Note: the PDK is modified. The flow below ran on ASAP7 with modified .lib files, in which the cells' delays, pin capacitances and power were randomly rescaled. The results are therefore not those of the original ASAP7. The other PDK files (.lef, .gds, wire RC) are unchanged.

--- config.mk ---
export PLATFORM = asap7
export DESIGN_NAME = uart_rx_os16
export DESIGN_NICKNAME = d
export VERILOG_FILES = /design/src/rtl/uart_pkg.sv /design/src/rtl/uart_os_tick.sv /design/src/rtl/uart_rx_os16.sv
export SDC_FILE = /design/constraint.sdc
export NUM_CORES = 1
export LEC_CHECK = 0
export ABC_AREA = 1
export BC_NLDM_LIB_FILES = /design/modified/asap7sc7p5t_AO_RVT_FF_nldm_211120.lib /design/modified/asap7sc7p5t_INVBUF_RVT_FF_nldm_220122.lib /design/modified/asap7sc7p5t_OA_RVT_FF_nldm_211120.lib /design/modified/asap7sc7p5t_SIMPLE_RVT_FF_nldm_211120.lib /design/modified/asap7sc7p5t_SEQ_RVT_FF_nldm_220123.lib
export BUFFER_PORTS_ARGS = -buffer_cell BUFx2_ASAP7_75t_R
export CORE_MARGIN = 1.5
export CORE_UTILIZATION = 45
export CORNER = BC
export CTS_BUF_LIST = BUFx8_ASAP7_75t_R
export CTS_CLUSTER_SIZE = 10
export DETAILED_ROUTE_END_ITERATION = 12
export GPL_TIMING_DRIVEN = 0
export PLACE_DENSITY = 0.72
export SETUP_SLACK_MARGIN = 30.0
export SLEW_MARGIN = 20
export SYNTH_ARGS = -nofsm -noshare
export SYNTH_HDL_FRONTEND = slang
export SYNTH_SLANG_ARGS = --single-unit
--- constraint.sdc ---
# times in ps, capacitances in fF
create_clock -name clk_16MHz -period 280 [get_ports clk_16MHz]
set_clock_uncertainty 15 [all_clocks]
set_input_delay 56 -clock clk_16MHz [delete_from_list [all_inputs] [get_ports clk_16MHz]]
set_output_delay 56 -clock clk_16MHz [all_outputs]
set_load 5 [all_outputs]
--- src/rtl/uart_pkg.sv ---
// Shared definitions for the 16x-oversampled UART blocks: FSM states,
// oversampling constants and small bit-level helpers.
package uart_pkg;

    typedef enum logic [2:0] {
        IDLE   = 3'd0,
        START  = 3'd1,
        DATA   = 3'd2,
        PARITY = 3'd3,
        STOP   = 3'd4,
        BREAK  = 3'd5
    } rx_state_e;

    localparam int         OS_RATE        = 16;
    localparam logic [3:0] OS_LAST        = 4'(OS_RATE - 1);
    localparam logic [3:0] SMP_A          = 4'd7;
    localparam logic [3:0] SMP_B          = 4'd8;
    localparam logic [3:0] SMP_C          = 4'd9;
    localparam int         DEFAULT_OS_DIV = 833;

    function automatic logic maj3(input logic a, input logic b, input logic c);
        return (a & b) | (a & c) | (b & c);
    endfunction

    function automatic logic parity8(input logic [7:0] d);
        return ^d;
    endfunction

endpackage

--- src/rtl/uart_os_tick.sv ---
// Oversample tick generator: one-cycle enable every OS_DIV clocks, so all
// UART logic stays on clk_16MHz.
module uart_os_tick
    import uart_pkg::*;
#(
    parameter int OS_DIV = DEFAULT_OS_DIV
) (
    input  logic clk_16MHz,
    input  logic rst_n,
    output logic tick
);

    localparam int            CW       = (OS_DIV > 1) ? $clog2(OS_DIV) : 1;
    localparam logic [CW-1:0] CNT_LAST = CW'(OS_DIV - 1);

    logic [CW-1:0] cnt_r;

    // free-running divider, wraps on the tick cycle
    always_ff @(posedge clk_16MHz) begin
        if (!rst_n) begin
            cnt_r <= CW'(0);
        end else if (cnt_r == CNT_LAST) begin
            cnt_r <= CW'(0);
        end else begin
            cnt_r <= cnt_r + CW'(1);
        end
    end

    assign tick = (cnt_r == CNT_LAST);

endmodule

--- src/rtl/uart_rx_os16.sv ---
// 16x-oversampled UART receiver (8 data bits, optional parity, 1 stop bit)
// with valid/ack byte output and framing/parity/overrun pulses.
module uart_rx_os16
    import uart_pkg::*;
#(
    parameter int OS_DIV     = DEFAULT_OS_DIV,
    parameter bit PARITY_EN  = 1'b0,
    parameter bit PARITY_ODD = 1'b0
) (
    input  logic       clk_16MHz,
    input  logic       rst_n,
    input  logic       ser_data_frm_pc,
    input  logic       dout_ack,
    output logic [7:0] dout_byte,
    output logic       dout_vld,
    output logic       frame_err,
    output logic       parity_err,
    output logic       overrun,
    output logic       busy
);

    rx_state_e  state_r, state_next_s;
    logic       sync1_r, sync2_r;
    logic       tick_s, line_s, bit_val_s;
    logic       smp_a_r, smp_b_r;
    logic [3:0] os_cnt_r;
    logic [2:0] bit_cnt_r;
    logic [7:0] shift_r;
    logic       par_ok_r;
    logic       stop_done_s, parity_ok_s, deliver_s;

    uart_os_tick #(.OS_DIV(OS_DIV)) u_tick (
        .clk_16MHz (clk_16MHz),
        .rst_n     (rst_n),
        .tick      (tick_s)
    );

    // two-flop synchroniser for the asynchronous serial line
    always_ff @(posedge clk_16MHz) begin
        if (!rst_n) begin
            sync1_r <= 1'b1;
            sync2_r <= 1'b1;
        end else begin
            sync1_r <= ser_data_frm_pc;
            sync2_r <= sync1_r;
        end
    end

    assign line_s      = sync2_r;
    assign bit_val_s   = maj3(smp_a_r, smp_b_r, line_s);
    assign parity_ok_s = PARITY_EN ? par_ok_r : 1'b1;
    assign deliver_s   = stop_done_s & bit_val_s & parity_ok_s;

    // state register
    always_ff @(posedge clk_16MHz) begin
        if (!rst_n) begin
            state_r <= IDLE;
        end else begin
            state_r <= state_next_s;
        end
    end

    // next-state logic; every transition is qualified by the oversample tick
    always_comb begin
        state_next_s = state_r;
        stop_done_s  = 1'b0;
        case (state_r)
            IDLE: begin
                if (tick_s && !line_s) state_next_s = START;
                else                   state_next_s = state_r;
            end
            START: begin
                if (tick_s && os_cnt_r == SMP_C && bit_val_s) state_next_s = IDLE;
                else if (tick_s && os_cnt_r == OS_LAST)       state_next_s = DATA;
                else                                          state_next_s = state_r;
            end
            DATA: begin
                if (tick_s && os_cnt_r == OS_LAST && bit_cnt_r == 3'd7)
                    state_next_s = PARITY_EN ? PARITY : STOP;
                else
                    state_next_s = state_r;
            end
            PARITY: begin
                if (tick_s && os_cnt_r == OS_LAST) state_next_s = STOP;
                else                               state_next_s = state_r;
            end
            STOP: begin
                // leave at mid-stop so a back-to-back start edge is not missed
                if (tick_s && os_cnt_r == SMP_C) begin
                    stop_done_s  = 1'b1;
                    state_next_s = bit_val_s ? IDLE : BREAK;
                end else begin
                    state_next_s = state_r;
                end
            end
            BREAK: begin
                if (tick_s && line_s) state_next_s = IDLE;
                else                  state_next_s = state_r;
            end
            default: state_next_s = IDLE;
        endcase
    end

    // sample counters, majority samples, shift register and parity check
    always_ff @(posedge clk_16MHz) begin
        if (!rst_n) begin
            os_cnt_r  <= 4'd0;
            bit_cnt_r <= 3'd0;
            smp_a_r   <= 1'b1;
            smp_b_r   <= 1'b1;
            shift_r   <= 8'h00;
            par_ok_r  <= 1'b1;
        end else if (tick_s) begin
            if (state_r == IDLE || state_next_s == IDLE || state_next_s == BREAK)
                os_cnt_r <= 4'd0;
            else
                os_cnt_r <= os_cnt_r + 4'd1;
            if (state_r == START)
                bit_cnt_r <= 3'd0;
            else if (state_r == DATA && os_cnt_r == OS_LAST)
                bit_cnt_r <= bit_cnt_r + 3'd1;
            if (os_cnt_r == SMP_A) smp_a_r <= line_s;
            if (os_cnt_r == SMP_B) smp_b_r <= line_s;
            if (state_r == DATA && os_cnt_r == SMP_C)
                shift_r <= {bit_val_s, shift_r[7:1]};
            if (state_r == PARITY && os_cnt_r == SMP_C)
                par_ok_r <= ((parity8(shift_r) ^ bit_val_s ^ PARITY_ODD) == 1'b0);
        end
    end

    // registered outputs: delivery, handshake, error pulses and busy
    always_ff @(posedge clk_16MHz) begin
        if (!rst_n) begin
            dout_byte  <= 8'h00;
            dout_vld   <= 1'b0;
            frame_err  <= 1'b0;
            parity_err <= 1'b0;
            overrun    <= 1'b0;
            busy       <= 1'b0;
        end else begin
            frame_err  <= stop_done_s & ~bit_val_s;
            parity_err <= stop_done_s & bit_val_s & ~parity_ok_s;
            overrun    <= deliver_s & dout_vld & ~dout_ack;
            busy       <= (state_next_s != IDLE);
            if (deliver_s) begin
                dout_byte <= shift_r;
                dout_vld  <= 1'b1;
            end else if (dout_vld && dout_ack) begin
                dout_vld  <= 1'b0;
            end
        end
    end

endmodule
--- asap7_excerpts/config.mk ---
# Excerpt of asap7/config.mk
# The design's config.mk overrides what is set with ?=.
export DONT_USE_CELLS          = *x1p*_ASAP7* *xp*_ASAP7*
export DONT_USE_CELLS          += SDF* ICG*
export IO_PLACER_H             ?= M4
export IO_PLACER_V             ?= M5
export MIN_ROUTING_LAYER       ?= M2
export MIN_CLK_ROUTING_LAYER   ?= M4
export MAX_ROUTING_LAYER       ?= M7
--- asap7_excerpts/tech.lef ---
# Excerpt of asap7/lef/asap7_tech_1x_201209.lef
LAYER M2
  TYPE ROUTING ;
  DIRECTION HORIZONTAL ;
  WIDTH 0.018 ;
  PITCH 0.045 0.036 ;
END M2
LAYER M3
  TYPE ROUTING ;
  DIRECTION VERTICAL ;
  PITCH 0.036 ;
  WIDTH 0.018 ;
END M3
LAYER M4
  TYPE ROUTING ;
  DIRECTION HORIZONTAL ;
  PITCH 0.048 ;
  WIDTH 0.024 ;
END M4
LAYER M5
  TYPE ROUTING ;
  DIRECTION VERTICAL ;
  PITCH 0.048 ;
  WIDTH 0.024 ;
END M5
LAYER M6
  TYPE ROUTING ;
  DIRECTION HORIZONTAL ;
  PITCH 0.064 ;
  WIDTH 0.032 ;
END M6
LAYER M7
  TYPE ROUTING ;
  DIRECTION VERTICAL ;
  PITCH 0.064 ;
  WIDTH 0.032 ;
  TYPE ROUTING ;
  DIRECTION VERTICAL ;
END M7
# Excerpt of asap7/lef/asap7sc7p5t_28_R_1x_220121a.lef
SITE asap7sc7p5t
  CLASS CORE ;
  SIZE 0.054 BY 0.270 ;
END asap7sc7p5t
--- asap7_excerpts/setRC.tcl ---
# Excerpt of asap7/setRC.tcl
# Resistance in kohm and capacitance in fF, per um of wire. Final timing uses extracted values instead.
set_layer_rc -layer M2 -resistance 4.62311E-02 -capacitance 1.84542E-01
set_layer_rc -layer M3 -resistance 3.63251E-02 -capacitance 1.53955E-01
set_layer_rc -layer M4 -resistance 2.03083E-02 -capacitance 1.89434E-01
set_layer_rc -layer M5 -resistance 1.93005E-02 -capacitance 1.71593E-01
set_layer_rc -layer M6 -resistance 1.18619E-02 -capacitance 1.76146E-01
set_layer_rc -layer M7 -resistance 1.25311E-02 -capacitance 1.47030E-01
set_wire_rc -signal -resistance 3.23151E-02 -capacitance 1.73323E-01
set_wire_rc -clock -resistance 5.13971E-02 -capacitance 1.44549E-01
--- asap7_excerpts/modified/cells.lib ---
/* modified .lib (not the original values) */
/* Excerpt of the modified library that the flow read. Cells: for some kinds of gate, the type with
   the most total area after synthesis (run 1). It also covers part of the worst setup path after
   layout (run 1). Some of that path's arcs have their delay table, with only the index points near
   the path's slews and loads. Further tables are examples, with their first few index points only.
   All files have the units and conditions of the first. Everything else is left out. */
/* /design/modified/asap7sc7p5t_AO_RVT_FF_nldm_211120.lib (modified) */
library (asap7sc7p5t_AO_RVT_FF_nldm_211120) {
  delay_model : table_lookup;
  capacitive_load_unit (1,ff);
  leakage_power_unit : "1pW";
  time_unit : "1ps";
  voltage_unit : "1V";
  input_threshold_pct_fall : 50;
  input_threshold_pct_rise : 50;
  nom_voltage : 0.77;
  output_threshold_pct_fall : 50;
  output_threshold_pct_rise : 50;
  slew_lower_threshold_pct_fall : 10;
  slew_lower_threshold_pct_rise : 10;
  slew_upper_threshold_pct_fall : 90;
  slew_upper_threshold_pct_rise : 90;
  lu_table_template (delay_template_7x7_x1) {
    variable_1 : input_net_transition;
    variable_2 : total_output_net_capacitance;
  }
  cell (AO21x1_ASAP7_75t_R) {
    area : 0.08748;
    leakage_power () {
      value : 41.0076;
    }
    pin (Y) {
      direction : output;
      function : "(A1 * A2) + (B)";
      timing () {
        related_pin : "A1";
        timing_sense : positive_unate;
        timing_type : combinational;
        cell_rise (delay_template_7x7_x1) {
          index_1 ("5, 10");
          index_2 ("0.72, 1.44");
          values ( \
            "20.058, 23.7582", \
            "21.4862, 25.1925" \
          );
        }
      }
    }
    pin (A1) {
      direction : input;
      capacitance : 0.477406;
    }
    pin (A2) {
      direction : input;
      capacitance : 0.488313;
    }
    pin (B) {
      direction : input;
      capacitance : 0.488537;
    }
  }
}
/* /design/modified/asap7sc7p5t_INVBUF_RVT_FF_nldm_220122.lib (modified) */
library (asap7sc7p5t_INVBUF_RVT_FF_nldm_211120) {
  lu_table_template (delay_template_7x7_x1) {
    variable_1 : input_net_transition;
    variable_2 : total_output_net_capacitance;
  }
  power_lut_template (power_template_7x7_x1) {
    variable_1 : input_transition_time;
    variable_2 : total_output_net_capacitance;
  }
  cell (BUFx2_ASAP7_75t_R) {
    area : 0.0729;
    leakage_power () {
      value : 36.531;
    }
    pin (Y) {
      direction : output;
      function : "A";
    }
    pin (A) {
      direction : input;
      capacitance : 0.588583;
    }
  }
  cell (BUFx3_ASAP7_75t_R) {
    area : 0.08748;
    pin (Y) {
      direction : output;
      function : "A";
      timing () {
        related_pin : "A";
        timing_sense : positive_unate;
        timing_type : combinational;
        cell_fall (delay_template_7x7_x1) {
          index_1 ("10, 20, 40");
          index_2 ("1.44, 2.88, 5.76");
          values ( \
            "21.3733, 23.8712, 28.0711", \
            "26.1539, 28.646, 32.8538", \
            "33.2582, 35.9499, 40.3443" \
          );
        }
      }
    }
    pin (A) {
      direction : input;
      capacitance : 0.707383;
    }
  }
  cell (INVx1_ASAP7_75t_R) {
    area : 0.04374;
    leakage_power () {
      value : 15.0035;
    }
    pin (Y) {
      direction : output;
      function : "!A";
      timing () {
        related_pin : "A";
        timing_sense : negative_unate;
        timing_type : combinational;
        cell_rise (delay_template_7x7_x1) {
          index_1 ("10, 20");
          index_2 ("0.72, 1.44");
          values ( \
            "7.86955, 10.4392", \
            "10.3367, 13.75" \
          );
        }
      }
      internal_power () {
        related_pin : "A";
        rise_power (power_template_7x7_x1) {
          index_1 ("5, 10, 20");
          index_2 ("0.72, 1.44");
          values ( \
            "0.112402, 0.115764", \
            "0.108224, 0.110247", \
            "0.109683, 0.110474" \
          );
        }
      }
    }
    pin (A) {
      direction : input;
      capacitance : 0.587996;
    }
  }
}
/* /design/modified/asap7sc7p5t_OA_RVT_FF_nldm_211120.lib (modified) */
library (asap7sc7p5t_OA_RVT_FF_nldm_211120) {
  lu_table_template (delay_template_7x7_x1) {
    variable_1 : input_net_transition;
    variable_2 : total_output_net_capacitance;
  }
  cell (OAI21x1_ASAP7_75t_R) {
    area : 0.11664;
    leakage_power () {
      value : 40.2928;
    }
    pin (Y) {
      direction : output;
      function : "(!A1 * !A2) + (!B)";
      timing () {
        related_pin : "A2";
        timing_sense : negative_unate;
        timing_type : combinational;
        cell_fall (delay_template_7x7_x1) {
          index_1 ("10, 20, 40");
          index_2 ("0.72, 1.44, 2.88");
          values ( \
            "6.6879, 8.19174, 10.9713", \
            "7.94728, 9.64649, 12.6978", \
            "9.65998, 11.759, 15.3698" \
          );
        }
      }
    }
    pin (A1) {
      direction : input;
      capacitance : 1.16486;
    }
    pin (A2) {
      direction : input;
      capacitance : 1.01418;
    }
    pin (B) {
      direction : input;
      capacitance : 1.29616;
    }
  }
}
/* /design/modified/asap7sc7p5t_SIMPLE_RVT_FF_nldm_211120.lib (modified) */
library (asap7sc7p5t_SIMPLE_RVT_FF_nldm_250407) {
  lu_table_template (delay_template_7x7) {
    variable_1 : input_net_transition;
    variable_2 : total_output_net_capacitance;
  }
  power_lut_template (power_template_7x7) {
    variable_1 : input_transition_time;
    variable_2 : total_output_net_capacitance;
  }
  cell (AND2x2_ASAP7_75t_R) {
    area : 0.08748;
    pin (Y) {
      direction : output;
      function : "(A * B)";
      timing () {
        related_pin : "A";
        timing_sense : positive_unate;
        timing_type : combinational;
        cell_rise (delay_template_7x7) {
          index_1 ("20, 40, 80");
          index_2 ("1.44, 2.88");
          values ( \
            "28.5107, 32.6453", \
            "32.6298, 36.846", \
            "38.1872, 42.54" \
          );
        }
      }
    }
    pin (A) {
      direction : input;
      capacitance : 0.435456;
    }
    pin (B) {
      direction : input;
      capacitance : 0.444298;
    }
  }
  cell (AND3x1_ASAP7_75t_R) {
    area : 0.08748;
    cell_leakage_power : 27.7274;
    leakage_power () {
      value : 27.7274;
    }
    pin (Y) {
      direction : output;
      function : "(A * B * C)";
    }
    pin (A) {
      direction : input;
      capacitance : 0.503058;
    }
    pin (B) {
      direction : input;
      capacitance : 0.471584;
    }
    pin (C) {
      direction : input;
      capacitance : 0.496971;
    }
  }
  cell (MAJx2_ASAP7_75t_R) {
    area : 0.13122;
    cell_leakage_power : 64.8677;
    leakage_power () {
      value : 64.8677;
    }
    pin (Y) {
      direction : output;
      function : "(A * B) + (A * C) + (B * C)";
      timing () {
        related_pin : "A";
        timing_sense : positive_unate;
        timing_type : combinational;
        cell_rise (delay_template_7x7) {
          index_1 ("5, 10");
          index_2 ("1.44, 2.88, 5.76");
          values ( \
            "27.1282, 31.3253, 38.5053", \
            "29.4859, 33.6766, 40.8391" \
          );
        }
      }
    }
    pin (A) {
      direction : input;
      capacitance : 0.752501;
    }
    pin (B) {
      direction : input;
      capacitance : 1.4258;
    }
    pin (C) {
      direction : input;
      capacitance : 1.22785;
    }
  }
  cell (NAND2x1_ASAP7_75t_R) {
    area : 0.08748;
    cell_leakage_power : 43.8137;
    leakage_power () {
      value : 43.8137;
    }
    pin (Y) {
      direction : output;
      function : "(!A) + (!B)";
      timing () {
        related_pin : "A";
        timing_sense : negative_unate;
        timing_type : combinational;
        cell_rise (delay_template_7x7) {
          index_1 ("5, 10, 20");
          index_2 ("0.72, 1.44");
          values ( \
            "7.98759, 10.0499", \
            "9.6758, 11.7504", \
            "12.6631, 15.1316" \
          );
        }
      }
      internal_power () {
        related_pin : "B";
        rise_power (power_template_7x7) {
          index_1 ("5, 10, 20");
          index_2 ("0.72, 1.44, 2.88");
          values ( \
            "0.292661, 0.319973, 0.344963", \
            "0.266924, 0.29062, 0.318182", \
            "0.257825, 0.272001, 0.291019" \
          );
        }
      }
    }
    pin (A) {
      direction : input;
      capacitance : 0.798445;
    }
    pin (B) {
      direction : input;
      capacitance : 0.799607;
    }
  }
  cell (NOR2x1_ASAP7_75t_R) {
    area : 0.08748;
    cell_leakage_power : 21.1015;
    leakage_power () {
      value : 21.1015;
    }
    pin (Y) {
      direction : output;
      function : "(!A * !B)";
      timing () {
        related_pin : "A";
        timing_sense : negative_unate;
        timing_type : combinational;
        cell_rise (delay_template_7x7) {
          index_1 ("20, 40");
          index_2 ("1.44, 2.88");
          values ( \
            "13.4818, 18.157", \
            "16.4796, 22.073" \
          );
        }
      }
    }
    pin (A) {
      direction : input;
      capacitance : 1.13302;
    }
    pin (B) {
      direction : input;
      capacitance : 1.14836;
    }
  }
  cell (OR5x1_ASAP7_75t_R) {
    area : 0.11664;
    cell_leakage_power : 22.9907;
    leakage_power () {
      value : 22.9907;
    }
    pin (Y) {
      direction : output;
      function : "(A) + (B) + (C) + (D) + (E)";
      timing () {
        related_pin : "A";
        timing_sense : positive_unate;
        timing_type : combinational;
        cell_fall (delay_template_7x7) {
          index_1 ("10, 20, 40");
          index_2 ("1.44, 2.88");
          values ( \
            "31.6122, 37.2264", \
            "34.347, 39.9493", \
            "39.854, 45.4781" \
          );
        }
      }
    }
    pin (A) {
      direction : input;
      capacitance : 0.436852;
    }
    pin (B) {
      direction : input;
      capacitance : 0.402308;
    }
    pin (C) {
      direction : input;
      capacitance : 0.400765;
    }
    pin (D) {
      direction : input;
      capacitance : 0.401078;
    }
    pin (E) {
      direction : input;
      capacitance : 0.43247;
    }
  }
  cell (TIELOx1_ASAP7_75t_R) {
    area : 0.04374;
    cell_leakage_power : 0.959251;
    leakage_power () {
      value : 0.959251;
    }
    pin (L) {
      direction : output;
      function : "0";
    }
  }
  cell (XOR2x2_ASAP7_75t_R) {
    area : 0.16038;
    cell_leakage_power : 113.558;
    leakage_power () {
      value : 113.558;
    }
    pin (Y) {
      direction : output;
      function : "(A * !B) + (!A * B)";
      timing () {
        related_pin : "A";
        timing_sense : non_unate;
        timing_type : combinational;
        cell_rise (delay_template_7x7) {
          index_1 ("5, 10, 20");
          index_2 ("1.44, 2.88, 5.76");
          values ( \
            "35.9105, 39.9295, 46.771", \
            "38.1916, 42.217, 49.0572", \
            "42.1587, 46.1875, 53.0319" \
          );
        }
      }
    }
    pin (A) {
      direction : input;
      capacitance : 0.836494;
    }
    pin (B) {
      direction : input;
      capacitance : 0.908662;
    }
  }
}
/* /design/modified/asap7sc7p5t_SEQ_RVT_FF_nldm_220123.lib (modified) */
library (asap7sc7p5t_SEQ_RVT_FF_nldm_220123) {
  lu_table_template (delay_template_7x7) {
    variable_1 : input_net_transition;
    variable_2 : total_output_net_capacitance;
  }
  power_lut_template (passive_power_template_7x1) {
    variable_1 : input_transition_time;
  }
  cell (DFFHQNx1_ASAP7_75t_R) {
    area : 0.2916;
    leakage_power () {
      value : 128.093;
    }
    pin (QN) {
      direction : output;
      function : "IQN";
    }
    pin (CLK) {
      direction : input;
      capacitance : 0.563771;
      internal_power () {
        when : "(!D * !QN)";
        fall_power (passive_power_template_7x1) {
          index_1 ("5, 10, 20");
          values ( \
            "0.759136, 0.753008, 0.747554" \
          );
        }
      }
    }
    pin (D) {
      direction : input;
      capacitance : 0.671058;
    }
    ff (IQN,IQNN) {
      clocked_on : "CLK";
      next_state : "!D";
    }
  }
  cell (DFFHQNx2_ASAP7_75t_R) {
    area : 0.30618;
    pin (QN) {
      direction : output;
      function : "IQN";
      timing () {
        related_pin : "CLK";
        timing_sense : non_unate;
        timing_type : rising_edge;
        cell_fall (delay_template_7x7) {
          index_1 ("20, 40, 80");
          index_2 ("2.88, 5.76");
          values ( \
            "54.0633, 61.3693", \
            "58.4894, 65.7909", \
            "64.2859, 71.5979" \
          );
        }
      }
    }
    pin (CLK) {
      direction : input;
      capacitance : 0.563716;
    }
    pin (D) {
      direction : input;
      capacitance : 0.671277;
    }
    ff (IQN,IQNN) {
      clocked_on : "CLK";
      next_state : "!D";
    }
  }
}
# results with the modified .lib
Word level (Yosys, flattened, before mapping):

Index checks and enable logic that the tools add are counted.

* logic and storage cells: 79
* output and inout port bits: 13
* register bits: 44

* bitwise operators: 12
* mux-type cells: 16
* reduce and logical (&&, ||, !) cells: 22
* add/subtract/negate cells: 3
* equality and inequality tests: 12

Operators by type and width (number)
* 2-to-1 mux 3 bit: 10
* one-hot mux 3 bit (6 select lines): 1
* == test 3 bit (second input constant): 4
* == test 4 bit (second input constant): 3
* adder 10 x 1 -> 10 bit (second input constant): 1
* == test 10 bit (second input constant): 1
* logical AND 1 bit: 9
* AND reduction 2 bit: 4
* bitwise AND 1 bit: 7
* == test 3 x 2 -> 1 bit (second input constant): 2
* zero test 3 bit: 2
* adder 4 x 1 -> 4 bit (second input constant): 1
* == test 4 x 3 -> 1 bit (second input constant): 1
* 2-to-1 mux 1 bit: 4
* 2-to-1 mux 4 bit: 1
* nonzero test 2 bit: 2
* adder 3 x 1 -> 3 bit (second input constant): 1
* == test 3 x 1 -> 1 bit (second input constant): 1
* inverter 1 bit: 3
* nonzero test 3 bit: 1
* logical OR 1 bit: 2
* OR 1 bit: 2
* OR reduction 2 bit: 1
* zero test 1 bit: 1

Logic depth before layout (Yosys ltp):

Gate-level depths: netlist (run 1).

* word-level depth: 10
* gate-level depth with buffers: 14
* mapped depth without buffers: 14

By module:

Synthesis (run 1) repeated with hierarchy kept, for this count alone.

* cell total of the unflattened synthesis: 295
* area, all modules: 35.036 sq um

Modules (own cells, without submodules)
* uart_rx_os16: instances 1, cells an instance 222, area an instance 26.302 sq um, seq. area each 9.914 sq um
* uart_os_tick: instances 1, cells an instance 73, area an instance 8.733 sq um, seq. area each 2.916 sq um

Least setup slack after synthesis (run 1):

Ideal clock, no wire load.

* path kind: reg2reg
* start point: register u_tick.cnt_r[4]
* end point: register dout_byte[2]
* slack: 32.2 ps
* stages on the path, launching flop included: 9
* buffers on the path: 1
* library setup time: 17.1 ps
* arrival: 215.7 ps
* cells stage by stage: DFFHQNx1 > NAND2x2 > NOR3x2 > NAND3x2 > NOR2x2 > AND2x4 > BUFx6f > NAND2x1 > OA211x2

* longest elaborated chain between the ends: 5

RTL lines
* start: declaration: line uart_os_tick.sv:16 `logic [CW-1:0] cnt_r;`
* start signal: assignment: line uart_os_tick.sv:25 `cnt_r <= cnt_r + CW'(1);`
* == test 10 bit: line uart_os_tick.sv:29 `assign tick = (cnt_r == CNT_LAST);`
* logical AND 1 bit: line uart_rx_os16.sv:89 `if (tick_s && os_cnt_r == SMP_C) begin`
* 2-to-1 mux 1 bit: line uart_rx_os16.sv:89
* 2-to-1 mux 1 bit: line uart_rx_os16.sv:67 `case (state_r)`
* bitwise AND 1 bit
* end signal: assignment: line uart_rx_os16.sv:146 `dout_byte <= shift_r;`
* end: declaration: line uart_rx_os16.sv:14 `output logic [7:0] dout_byte,`

No other way between the ends.
A chain may end at the register's enable or synchronous reset.

Worst setup path after layout (run 1):

* start point: register u_tick.cnt_r[3]
* end point: register u_tick.cnt_r[9]

* longest elaborated chain between the ends: 2

RTL lines
* branches (longest 2 deep; another with adder 10 x 1 -> 10 bit)

Parallel ways; which one is timed is not known.

The excerpt's cells in the synthesized netlist (run 1):

Cells by type
* DFFHQNx1: number 44, area of all instances 12.830 sq um
* NAND2x1: number 45, area of all instances 3.937 sq um
* INVx1: number 65, area of all instances 2.843 sq um
* NOR2x1: number 23, area of all instances 2.012 sq um
* OAI21x1: number 17, area of all instances 1.983 sq um
* AND3x1: number 11, area of all instances 0.962 sq um
* AO21x1: number 9, area of all instances 0.787 sq um
* OR5x1: number 4, area of all instances 0.467 sq um
* BUFx2: number 4, area of all instances 0.292 sq um
* AND2x2: number 2, area of all instances 0.175 sq um
* XOR2x2: number 1, area of all instances 0.160 sq um
* MAJx2: number 1, area of all instances 0.131 sq um
* BUFx3: number 1, area of all instances 0.087 sq um
* TIELOx1: number 1, area of all instances 0.044 sq um
* types not in the excerpt (17): number 62, area of all instances 7.859 sq um
* all cells: number 290, area of all instances 34.569 sq um

Slew, load and delay along the final worst setup path (run 1):

Loads are pin plus wire capacitance. Wire resistance can move a delay away from a plain table lookup.

* path kind: reg2reg
* launch clock arrival: 59.2 ps

Arcs
* DFFHQNx2: pins CLK to QN, transitions rise to fall, input wire delay 0.0 ps, slew at the input 21.7 ps, load 3.91 fF, arc delay 56.8 ps
* BUFx3: pins A to Y, transitions fall to fall, input wire delay 0.5 ps, slew at the input 27.5 ps, load 1.41 fF, arc delay 28.7 ps
* OR4x1: pins D to Y, transitions fall to fall, input wire delay 0.1 ps, slew at the input 10.0 ps, load 3.43 fF, arc delay 38.4 ps
* OR5x1: pins A to Y, transitions fall to fall, input wire delay 0.3 ps, slew at the input 26.7 ps, load 2.39 fF, arc delay 39.8 ps
* NOR2x1: pins A to Y, transitions fall to rise, input wire delay 0.2 ps, slew at the input 22.6 ps, load 2.26 fF, arc delay 16.5 ps
* AND2x2: pins A to Y, transitions rise to rise, input wire delay 0.3 ps, slew at the input 20.8 ps, load 1.26 fF, arc delay 28.1 ps
* OAI21x1: pins A2 to Y, transitions rise to fall, input wire delay 0.1 ps, slew at the input 13.1 ps, load 0.64 fF, arc delay 6.9 ps
* INVx1: pins A to Y, transitions fall to rise, input wire delay 0.0 ps, slew at the input 13.5 ps, load 0.71 fF, arc delay 8.7 ps

* arrival: 284.8 ps
* data required time: 316.6 ps
* slack: 31.8 ps

# results with the modified .lib
==> impl_metrics.yaml, run 1 <==
status:
  status: "finished, final reports clean"
sta:
  drv_slew: 0
  tns_ps: 0
  post-route-period-util_pct: 88.6
  fin_crit_ps: 248
  final-setup-viol-count: 0
  worstMarginPinSlew_ps: 50.7
  max_freq_mhz: 4030
  finalWorstSetupSlack_ps: 31.8
  holdWs_ps: 9.08
  maxSlewHeadroom_pct: 84.2
  rsz0062_at_grt: "yes"
  hold_viol_final: 0
critical_path:
  crit_type: "reg -> reg"
  cp_num_buf_inv: 2
  crit_end: "u_tick.cnt_r[9]"
  r2r_start: "u_tick.cnt_r[3]"
  end_kind: "flip-flop"
  max_stage_delay_ps: 57
  reg2reg_depth: 7
  crit_family: "simple AND/OR/NAND/NOR gates"
  r2r_slack_ps: 32
  critPathSlowestCell: "DFFHQNx2"
  worstPathRequired_ps: 317
  arrival_ps: 285
  crit_fanout: 4
  cp_cell_sequence: "BUFx3, OR4x1, OR5x1, NOR2x1, AND2x2, OAI21x1, INVx1"
  cp-start-kind: "flip-flop"
  cp_num_cells: 7
  timing.rr.end: "u_tick.cnt_r[9]"
  critPathLaunch: "u_tick.cnt_r[3]"
final_layout:
  areaGrowthSynthToFinish_pct: 19.1
  final_layout_size_suffix_gt1_share_pct: 31.9
  insertedDiodeCount: 0
  design_area_um2: 41.2
  layout.nets: 343
drt:
  vias_per_cell: 5.67
  antenna_left: 0
  drt_iter0_drc: 43
  drt_wl_total_um: 565
  dr.pass1.iters: 4
  wl_per_cell_um: 1.40
  route.detailed.drc: 0
  num_vias: 2284
synthesis:
  synth_most_common_cell: "INVx1"
  synth_area_um2: 34.6
  ys_seq_area_share_pct: 37.1
  synth_common_cells: "INVx1 (65), NAND2x1 (45), DFFHQNx1 (44)"
  synthSimpleGateAreaFrac_pct: 35.5
  ys_warn_count: 1
  synth-adder-area-share_pct: 0.380
  async_flop_share_pct: 0
  syn-num-nets: 294
  synth-xor-area-share_pct: 0.464
  syn_inst: 290
  ys_ff_latch: 44
  synth.distinct_cells: 31
  syn_area_per_cell_um2: 0.119
  netlist_top_cells_area: "DFFHQNx1 (37%), NAND2x1 (11%), INVx1 (8.2%)"
  synthFlopType: "DFFHQNx1"
  synth_area_leader_cell: "DFFHQNx1"
  synth-compound-area-share_pct: 15.2
  synth_top_area_share_pct: 37.1
  synth_comb_area_leader: "simple AND/OR/NAND/NOR gates"
pwr:
  pwr-share-seq_pct: 60.1
  power.density_nw_per_um2: 10000
  p_switching_uw: 103
  p_leak_nw: 16.3
  power.clock.fraction_pct: 35.1
  swShare_pct: 25.0
  irDropWorstVdd_v: 0.00350
  combPwrFrac_pct: 4.8
  intPower_uw: 309
placed_design:
  post-dp-hpwl_um: 398
  placed_cell_area_um2: 37.5
  preCtsSetupSlack_ps: 17.7
  port_buffers: 15
  gp_congestion: 0.531
global_route:
  gr-total-overflow: 0
  grt_util_all_layers_pct: 5.12
  grt_pass1_vias: 2121
  grt_max_degree: 14
  grt_pass1_wl_um: 925
clocking:
  cts_tree: "built"
  max-clock-path-buffers: 2
  cts_sinks: 44
  cts-htree-levels: 2
  clk_pin_slew_ps: 22
  clock_latency_ps: 60
  numCtsBuffers: 5
  cts.root.buffer_cell: "BUFx8"
floorplan:
  core_um2: 75.6
  dieArea_um2: 138
  initial_core_util_pct: 45.7
  dieHeight_um: 11.8
  die_w_um: 11.8
  num_io_pins: 17
  rows: 32
worst_hold_path:
  hp-class: "in -> reg"
  hp-start: "dout_ack"
run:
  max_cap_violations: 0
==> worst reg2reg max path, stage delays in order, from the launching register on <==
cell	delay, ps
DFFHQNx2	57
BUFx3	29
OR4x1	38
OR5x1	40
NOR2x1	17
AND2x2	28
OAI21x1	7
INVx1	9
==> what timing repair did <==
item,in CTS,in global routing
hold buffers,1,0
hold endpoints to repair,1,0
resized for setup,2,3
pin swaps,1,16
endpoints found under the setup margin,7,10
setup buffers,9,16
gates cloned,0,1
==> cells in the final DEF (no fill, tap or decap), types with 7 or more instances in the layout <==
cell / count
NAND2x1: 45
DFFHQNx1: 41
AO21x1: 9
INVx1: 64
NAND2x2: 8
NOR2x1: 23
BUFx3: 25
AND3x1: 11
OA211x2: 16
BUFx2: 21
INVx2: 7
OAI21x1: 17
==> flip-flops by register name, indices dropped and copies added (netlist names) <==
register      flops
sync1_r           1
dout_vld          1
line_s            1
overrun           1
dout_byte         8
smp_a_r           1
bit_cnt_r         3
frame_err         1
busy              1
state_r           3
smp_b_r           1
shift_r           8
u_tick.cnt_r     10
os_cnt_r          4
==> power groups by stage <==
stage,clock network (mW),registers [mW],logic (mW)
6_report,0.145,0.248,0.0198
4_1_cts,0.146,0.248,0.0179
2_1_floorplan,0,0.258,0.0140
5_1_grt,0.152,0.248,0.0210
3_3_place_gp,0,0.259,0.0164
3_5_place_dp,0,0.259,0.0166
==> cells by family after synthesis <==
kind of cell,Yosys count
AO/OA/AOI/OAI,47
XOR/XNOR,1
adder cells (fa/ha/maj),1
buffers and inverters,79
flip-flops,44
other,1
AND/OR/NAND/NOR,117
==> metal layers <==
layer  routed length, µm  share of wire (%)  vias up  track usage, %
M7                     0                  0        -               0
M6                     0                  0        0               0
M5                    13                2.3        0            1.56
M4                    29                5.1       16            1.37
M3                   275                 49       71            10.3
M2                   247                 44     1207            11.6
M1                     -                  -      990               -
==> cell type report <==
type	count	area [µm²]
buffer	6	0.525
clock buffer	5	0.875
clock inverter	2	0.175
fill	431	34.4
inverter	73	3.35
multi-input combinational	166	18.0
sequential	44	12.9
tap	64	1.87
tie	1	0.0437
timing repair buffer	42	3.48
==> through the flow <==
stage | instances | utilization (%) | total power [mW]
CTS | 386 | 52.3 | 0.412
global placement | 369 | 49.7 | 0.275
global route | 403 | 54.5 | 0.422
detailed placement | 369 | 49.7 | 0.275
floorplan | 290 | - | 0.272
finish | 403 | 54.5 | 0.412
==> worst min-delay path by stage <==
stage	to	slack, ps	cells past startpoint
finish	overrun	9	3
global route	overrun	10	3
CTS	overrun	10	3
detailed placement	line_s	17	1
global placement	line_s	18	1
floorplan	line_s	16	1
Note: power is estimated with default switching activity, not from simulation.
==> run 2, diff against run 1 <==
CORE_MARGIN = 1   (was 1.5)
# results with the modified .lib
==> run 2 against run 1 <==
Net effect: via count is essentially flat; critical endpoint is now dout_byte[4]; first-iteration DRC count shrank 26%; sequential share of layout area grew 0.16 points; core utilization grew 0.12 points; sequential cell count is the same; register-to-register slack gained 4 ps; critical path depth grew 2; clock power grew 7%.
==> impl_metrics.yaml, run 2 (synthesis gave the netlist of run 1 again) <==
clocking:
  clk_pin_slew_ps: 23
  cts.root.buffer_cell: "BUFx8"
  cts_tree: "built"
  numCtsBuffers: 5
  cts_sinks: 44
  max-clock-path-buffers: 2
  cts-htree-levels: 2
  clock_latency_ps: 60
final_layout:
  fin_util_pct: 54.6
  top_regs: "u_tick.cnt_r (10), dout_byte (8), shift_r (8)"
  largest-register: "u_tick.cnt_r"
  layout.nets: 340
  layout_commonest_cell: "INVx1"
  fillers: 397
  final_layout_size_suffix_gt1_share_pct: 32.0
  largest_reg_flops: 10
  insertedDiodeCount: 0
  areaGrowthSynthToFinish_pct: 18.6
  finalNonFillerCells: 401
  layout_common_cells: "INVx1 (63), NAND2x1 (44), DFFHQNx1 (40)"
worst_hold_path:
  hp-class: "in -> reg"
  hp-start: "dout_ack"
  min_to: "overrun"
  hold_depth: 3
drt:
  drt_wl_total_um: 544
  m3RoutedLength_um: 259
  highest_layer: "M5"
  dr.pass1.iters: 3
  antenna_left: 0
  wl_per_cell_um: 1.36
  num_vias: 2283
  vias_per_cell: 5.69
  wl_m4_um: 34
  wl_m2_um: 238
  route.detailed.drc: 0
  drt_iter0_drc: 32
sta:
  drv_slew: 0
  maxSlewHeadroom_pct: 83.7
  final-setup-viol-count: 0
  finalWorstSetupSlack_ps: 35.8
  rsz0062_at_grt: "yes"
  worstMarginPinSlew_ps: 52.2
  hold_viol_final: 0
  fin_crit_ps: 244
  tns_ps: 0
  max_freq_mhz: 4100
  post-route-period-util_pct: 87.2
placed_design:
  placed_cells: 369
  preCtsSetupSlack_ps: 18.2
  gp_congestion: 0.558
  port_buffers: 15
  post-dp-hpwl_um: 389
status:
  status: "finished, final reports clean"
critical_path:
  timing.rr.end: "dout_byte[4]"
  crit_type: "reg -> reg"
  cp-start-kind: "flip-flop"
  crit_fanout: 6
  r2r_slack_ps: 36
  end_kind: "flip-flop"
  r2r_start: "u_tick.cnt_r[9]"
  worstPathRequired_ps: 317
  reg2reg_depth: 9
  arrival_ps: 281
floorplan:
  dieArea_um2: 116
  num_io_pins: 17
  die_w_um: 10.8
  core_um2: 75.1
  rows: 32
  dieHeight_um: 10.8
  initial_core_util_pct: 46.0
run:
  max_cap_violations: 0
global_route:
  grt_pass1_wl_um: 908
  grt_util_all_layers_pct: 6.12
  gr-total-overflow: 0
  grt_max_degree: 16
  grt_pass1_vias: 2086
pwr:
  p_leak_nw: 16.1
  irDropWorstVdd_v: 0.00351
  power_uw: 422
  power.density_nw_per_um2: 10300
[run 2: changes by cell type in the layout (fill, tap and decap cells not counted), sizes merged]
cell | before | now
BUF | 53 | 50
INV | 75 | 76
[run 2: area by class of cell]
type	count	area [µm²]	area share (%)
buffer	6	0.525	1.28
clock buffer	5	0.875	2.13
clock inverter	3	0.321	0.782
inverter	73	3.37	8.21
multi-input combinational	166	17.9	43.6
sequential	44	12.9	31.4
tap	64	1.87	4.55
tie	1	0.0437	0.107
timing repair buffer	39	3.22	7.86
[run 2: worst max-delay path by stage]
stage,startpoint,endpoint,slack [ps]
2_1_floorplan,u_tick.cnt_r[4],dout_byte[2],32
3_3_place_gp,u_tick.cnt_r[4],dout_byte[2],19
3_5_place_dp,u_tick.cnt_r[4],dout_byte[2],18
4_1_cts,u_tick.cnt_r[1],bit_cnt_r[1],32
5_1_grt,state_r[1],os_cnt_r[3],28
6_report,u_tick.cnt_r[9],dout_byte[4],36
[run 2: metrics by stage]
stage               hold WS [ps]  instance area [µm²]
floorplan                   16.3                 34.6
global placement            17.6                 37.5
detailed placement          18.0                 37.5
CTS                         7.60                 39.6
global route                7.59                 41.0
finish                      7.91                 41.0
[run 2: power by group]
part           leakage [nW]  switching, mW  total [mW]  internal (mW)
Clock                 0.440         0.0961       0.155         0.0586
Sequential             6.19        0.00176       0.248          0.246
Combinational          9.48         0.0122      0.0191        0.00686
Total                  16.1          0.110       0.422          0.312
[run 2: timing repair]
item | CTS | global route
endpoints found under the hold margin | 1 | 0
setup endpoints to repair | 6 | 12
hold buffers | 1 | 0
setup buffers | 8 | 14
cloned | 0 | 1
gates resized for setup | 2 | 5
pin swaps | 0 | 11
[run 2: worst max-delay path: stages, from the launching register on]
cell and delay, ps:
DFFHQNx1 53, NOR2x2 16, INVx3 10, NOR2x2 15
NAND3x2 24, NOR2x2 11, AND2x4 32, BUFx6f 27
NAND2x1 9, OA211x2 20
[run 2: metal layers]
metal  GRT usage (%)  vias to the layer above
M1                 -                      985
M2              14.3                     1208
M3              11.8                       74
M5              1.86                        0
M6                 0                        0
M7                 0                        -
M4              1.90                       16
==> run 3, diff against run 2 <==
REMOVE_ABC_BUFFERS = 1   (was not set)
# results with the modified .lib
==> run 3 against run 2 <==
Net effect: combinational power barely moved; die area did not move; global-route usage fell by 0.34 points; final area fell by 1.3%; first-iteration DRC count did not move; clock power fell by 8%; critical path depth rose by 3; power fell by 2.9%.
==> impl_metrics.yaml, run 3 (synthesis gave the netlist of run 1 again) <==
status:
  status: "finished, final reports clean"
critical_path:
  cp_cell_sequence: "NAND2x2, INVx1, NAND2x1, BUFx3, NOR2x1, NAND3x1, NAND3x1, NOR2x1, NAND2x1, OAI21x1, INVx1, OA21x2"
  max_stage_delay_ps: 58
  worstPathRequired_ps: 316
  crit_fanout: 5
  arrival_ps: 282
  cp-start-kind: "flip-flop"
  crit_type: "reg -> reg"
  end_kind: "flip-flop"
  critPathSlowestCell: "DFFHQNx2"
floorplan:
  core_um2: 75.1
  rows: 32
  die_w_um: 10.8
  dieArea_um2: 116
  num_io_pins: 17
  initial_core_util_pct: 46.0
  dieHeight_um: 10.8
sta:
  worstMarginPinSlew_ps: 134
  holdWs_ps: 8.52
  maxSlewHeadroom_pct: 58.0
  rsz0062_at_grt: "yes"
  tns_ps: 0
  post-route-period-util_pct: 87.7
  finalWorstSetupSlack_ps: 34.3
  hold_viol_final: 0
  final-setup-viol-count: 0
  max_freq_mhz: 4070
  fin_crit_ps: 246
  drv_slew: 0
final_layout:
  top_regs: "u_tick.cnt_r (10), dout_byte (8), shift_r (8)"
  areaGrowthSynthToFinish_pct: 17.1
  final_layout_size_suffix_gt1_share_pct: 30.6
  finalNonFillerCells: 394
  layout_commonest_cell: "INVx1"
  layout.nets: 334
  multi_input_area_um2: 18.3
  ff_latch_area_um2: 12.9
  largest_reg_flops: 10
  layout_common_cells: "INVx1 (64), NAND2x1 (45), DFFHQNx1 (40)"
  largest-register: "u_tick.cnt_r"
  insertedDiodeCount: 0
  fillers: 411
placed_design:
  post-dp-hpwl_um: 354
  preCtsSetupSlack_ps: 11.1
  port_buffers: 15
  placed_cells: 363
  gp_congestion: 0.525
clocking:
  clock_latency_ps: 60
  numCtsBuffers: 5
  cts-htree-levels: 2
  max-clock-path-buffers: 2
  clk_pin_slew_ps: 22
  cts_tree: "built"
  cts.root.buffer_cell: "BUFx8"
  cts_sinks: 44
drt:
  wl_per_cell_um: 1.37
  drt_iter0_drc: 32
  antenna_left: 0
  route.detailed.drc: 0
  drt_wl_total_um: 538
  vias_per_cell: 5.72
  wl_m2_um: 215
  dr.pass1.iters: 3
  m3RoutedLength_um: 281
  wl_m4_um: 32
  num_vias: 2253
global_route:
  grt_pass1_wl_um: 861
  grt_max_degree: 33
  gr-total-overflow: 0
  grt_pass1_vias: 2069
  grt_util_all_layers_pct: 5.78
pwr:
  p_leak_nw: 15.9
  irDropWorstVdd_v: 0.00245
  power.density_nw_per_um2: 10100
worst_hold_path:
  hp-class: "in -> reg"
run:
  max_cap_violations: 0
run 3: cell count changes in the layout (fill, tap and decap cells not counted), sizes merged:
cell,delta
INV,-1
BUF,-8
AND2,+2
run 3: what timing repair did:
item                                   in CTS  in global routing
gates resized for setup                     2                  5
cloned                                      1                  1
setup endpoints to repair                   6                  6
endpoints found under the hold margin       1                  0
hold buffers                                1                  0
setup buffers                               5                 16
pin swaps                                   0                 13
run 3: power by group:
part / internal (mW) / switching [mW]
clock: 0.0552 / 0.0874
sequential: 0.246 / 0.00184
combinational: 0.00698 / 0.0119
total: 0.308 / 0.101
run 3: area by class of cell:
class                      instances  area share [%]
multi-input combinational        168            45.1
tie                                1           0.108
timing repair buffer              37            7.42
clock buffer                       5            2.16
clock inverter                     2           0.432
inverter                          73            8.29
tap                               64            4.61
sequential                        44            31.8
run 3: layer usage:
layer  GRT usage (%)  part of all wire [%]  vias to the layer above
M7                 0                     0                        -
M6                 0                     0                        0
M5              1.30                   1.5                        0
M4              2.15                   5.9                       11
M3              12.0                    52                       70
M2              12.6                    40                     1199
M1                 -                     -                      973
run 3: path summary, 6_finish.rpt:
path / from / cells after the start / end / slack, ps
worst max-delay path: u_tick.cnt_r[3] / 12 / os_cnt_r[3] / 34
worst min-delay path: dout_ack / 3 / overrun / 9
worst max register to register: u_tick.cnt_r[3] / 12 / os_cnt_r[3] / 34
worst min register to register: sync1_r / 1 / line_s / 17
run 3: metrics by stage:
step	cell area, µm²	utilization [%]	power (mW)
6_report	40.5	53.9	0.410
5_1_grt	40.5	53.9	0.418
4_1_cts	38.7	51.5	0.409
3_5_place_dp	37.0	49.3	0.274
3_3_place_gp	37.0	49.3	0.274
2_1_floorplan	34.0	-	0.270
run 3: worst max-delay path: cells and delay by family (launching register included):
kind	cells	cell delay, ps
flip-flops	1	58
buffers and inverters	3	46
AND/OR/NAND/NOR	7	88
AO/OA/AOI/OAI	2	28
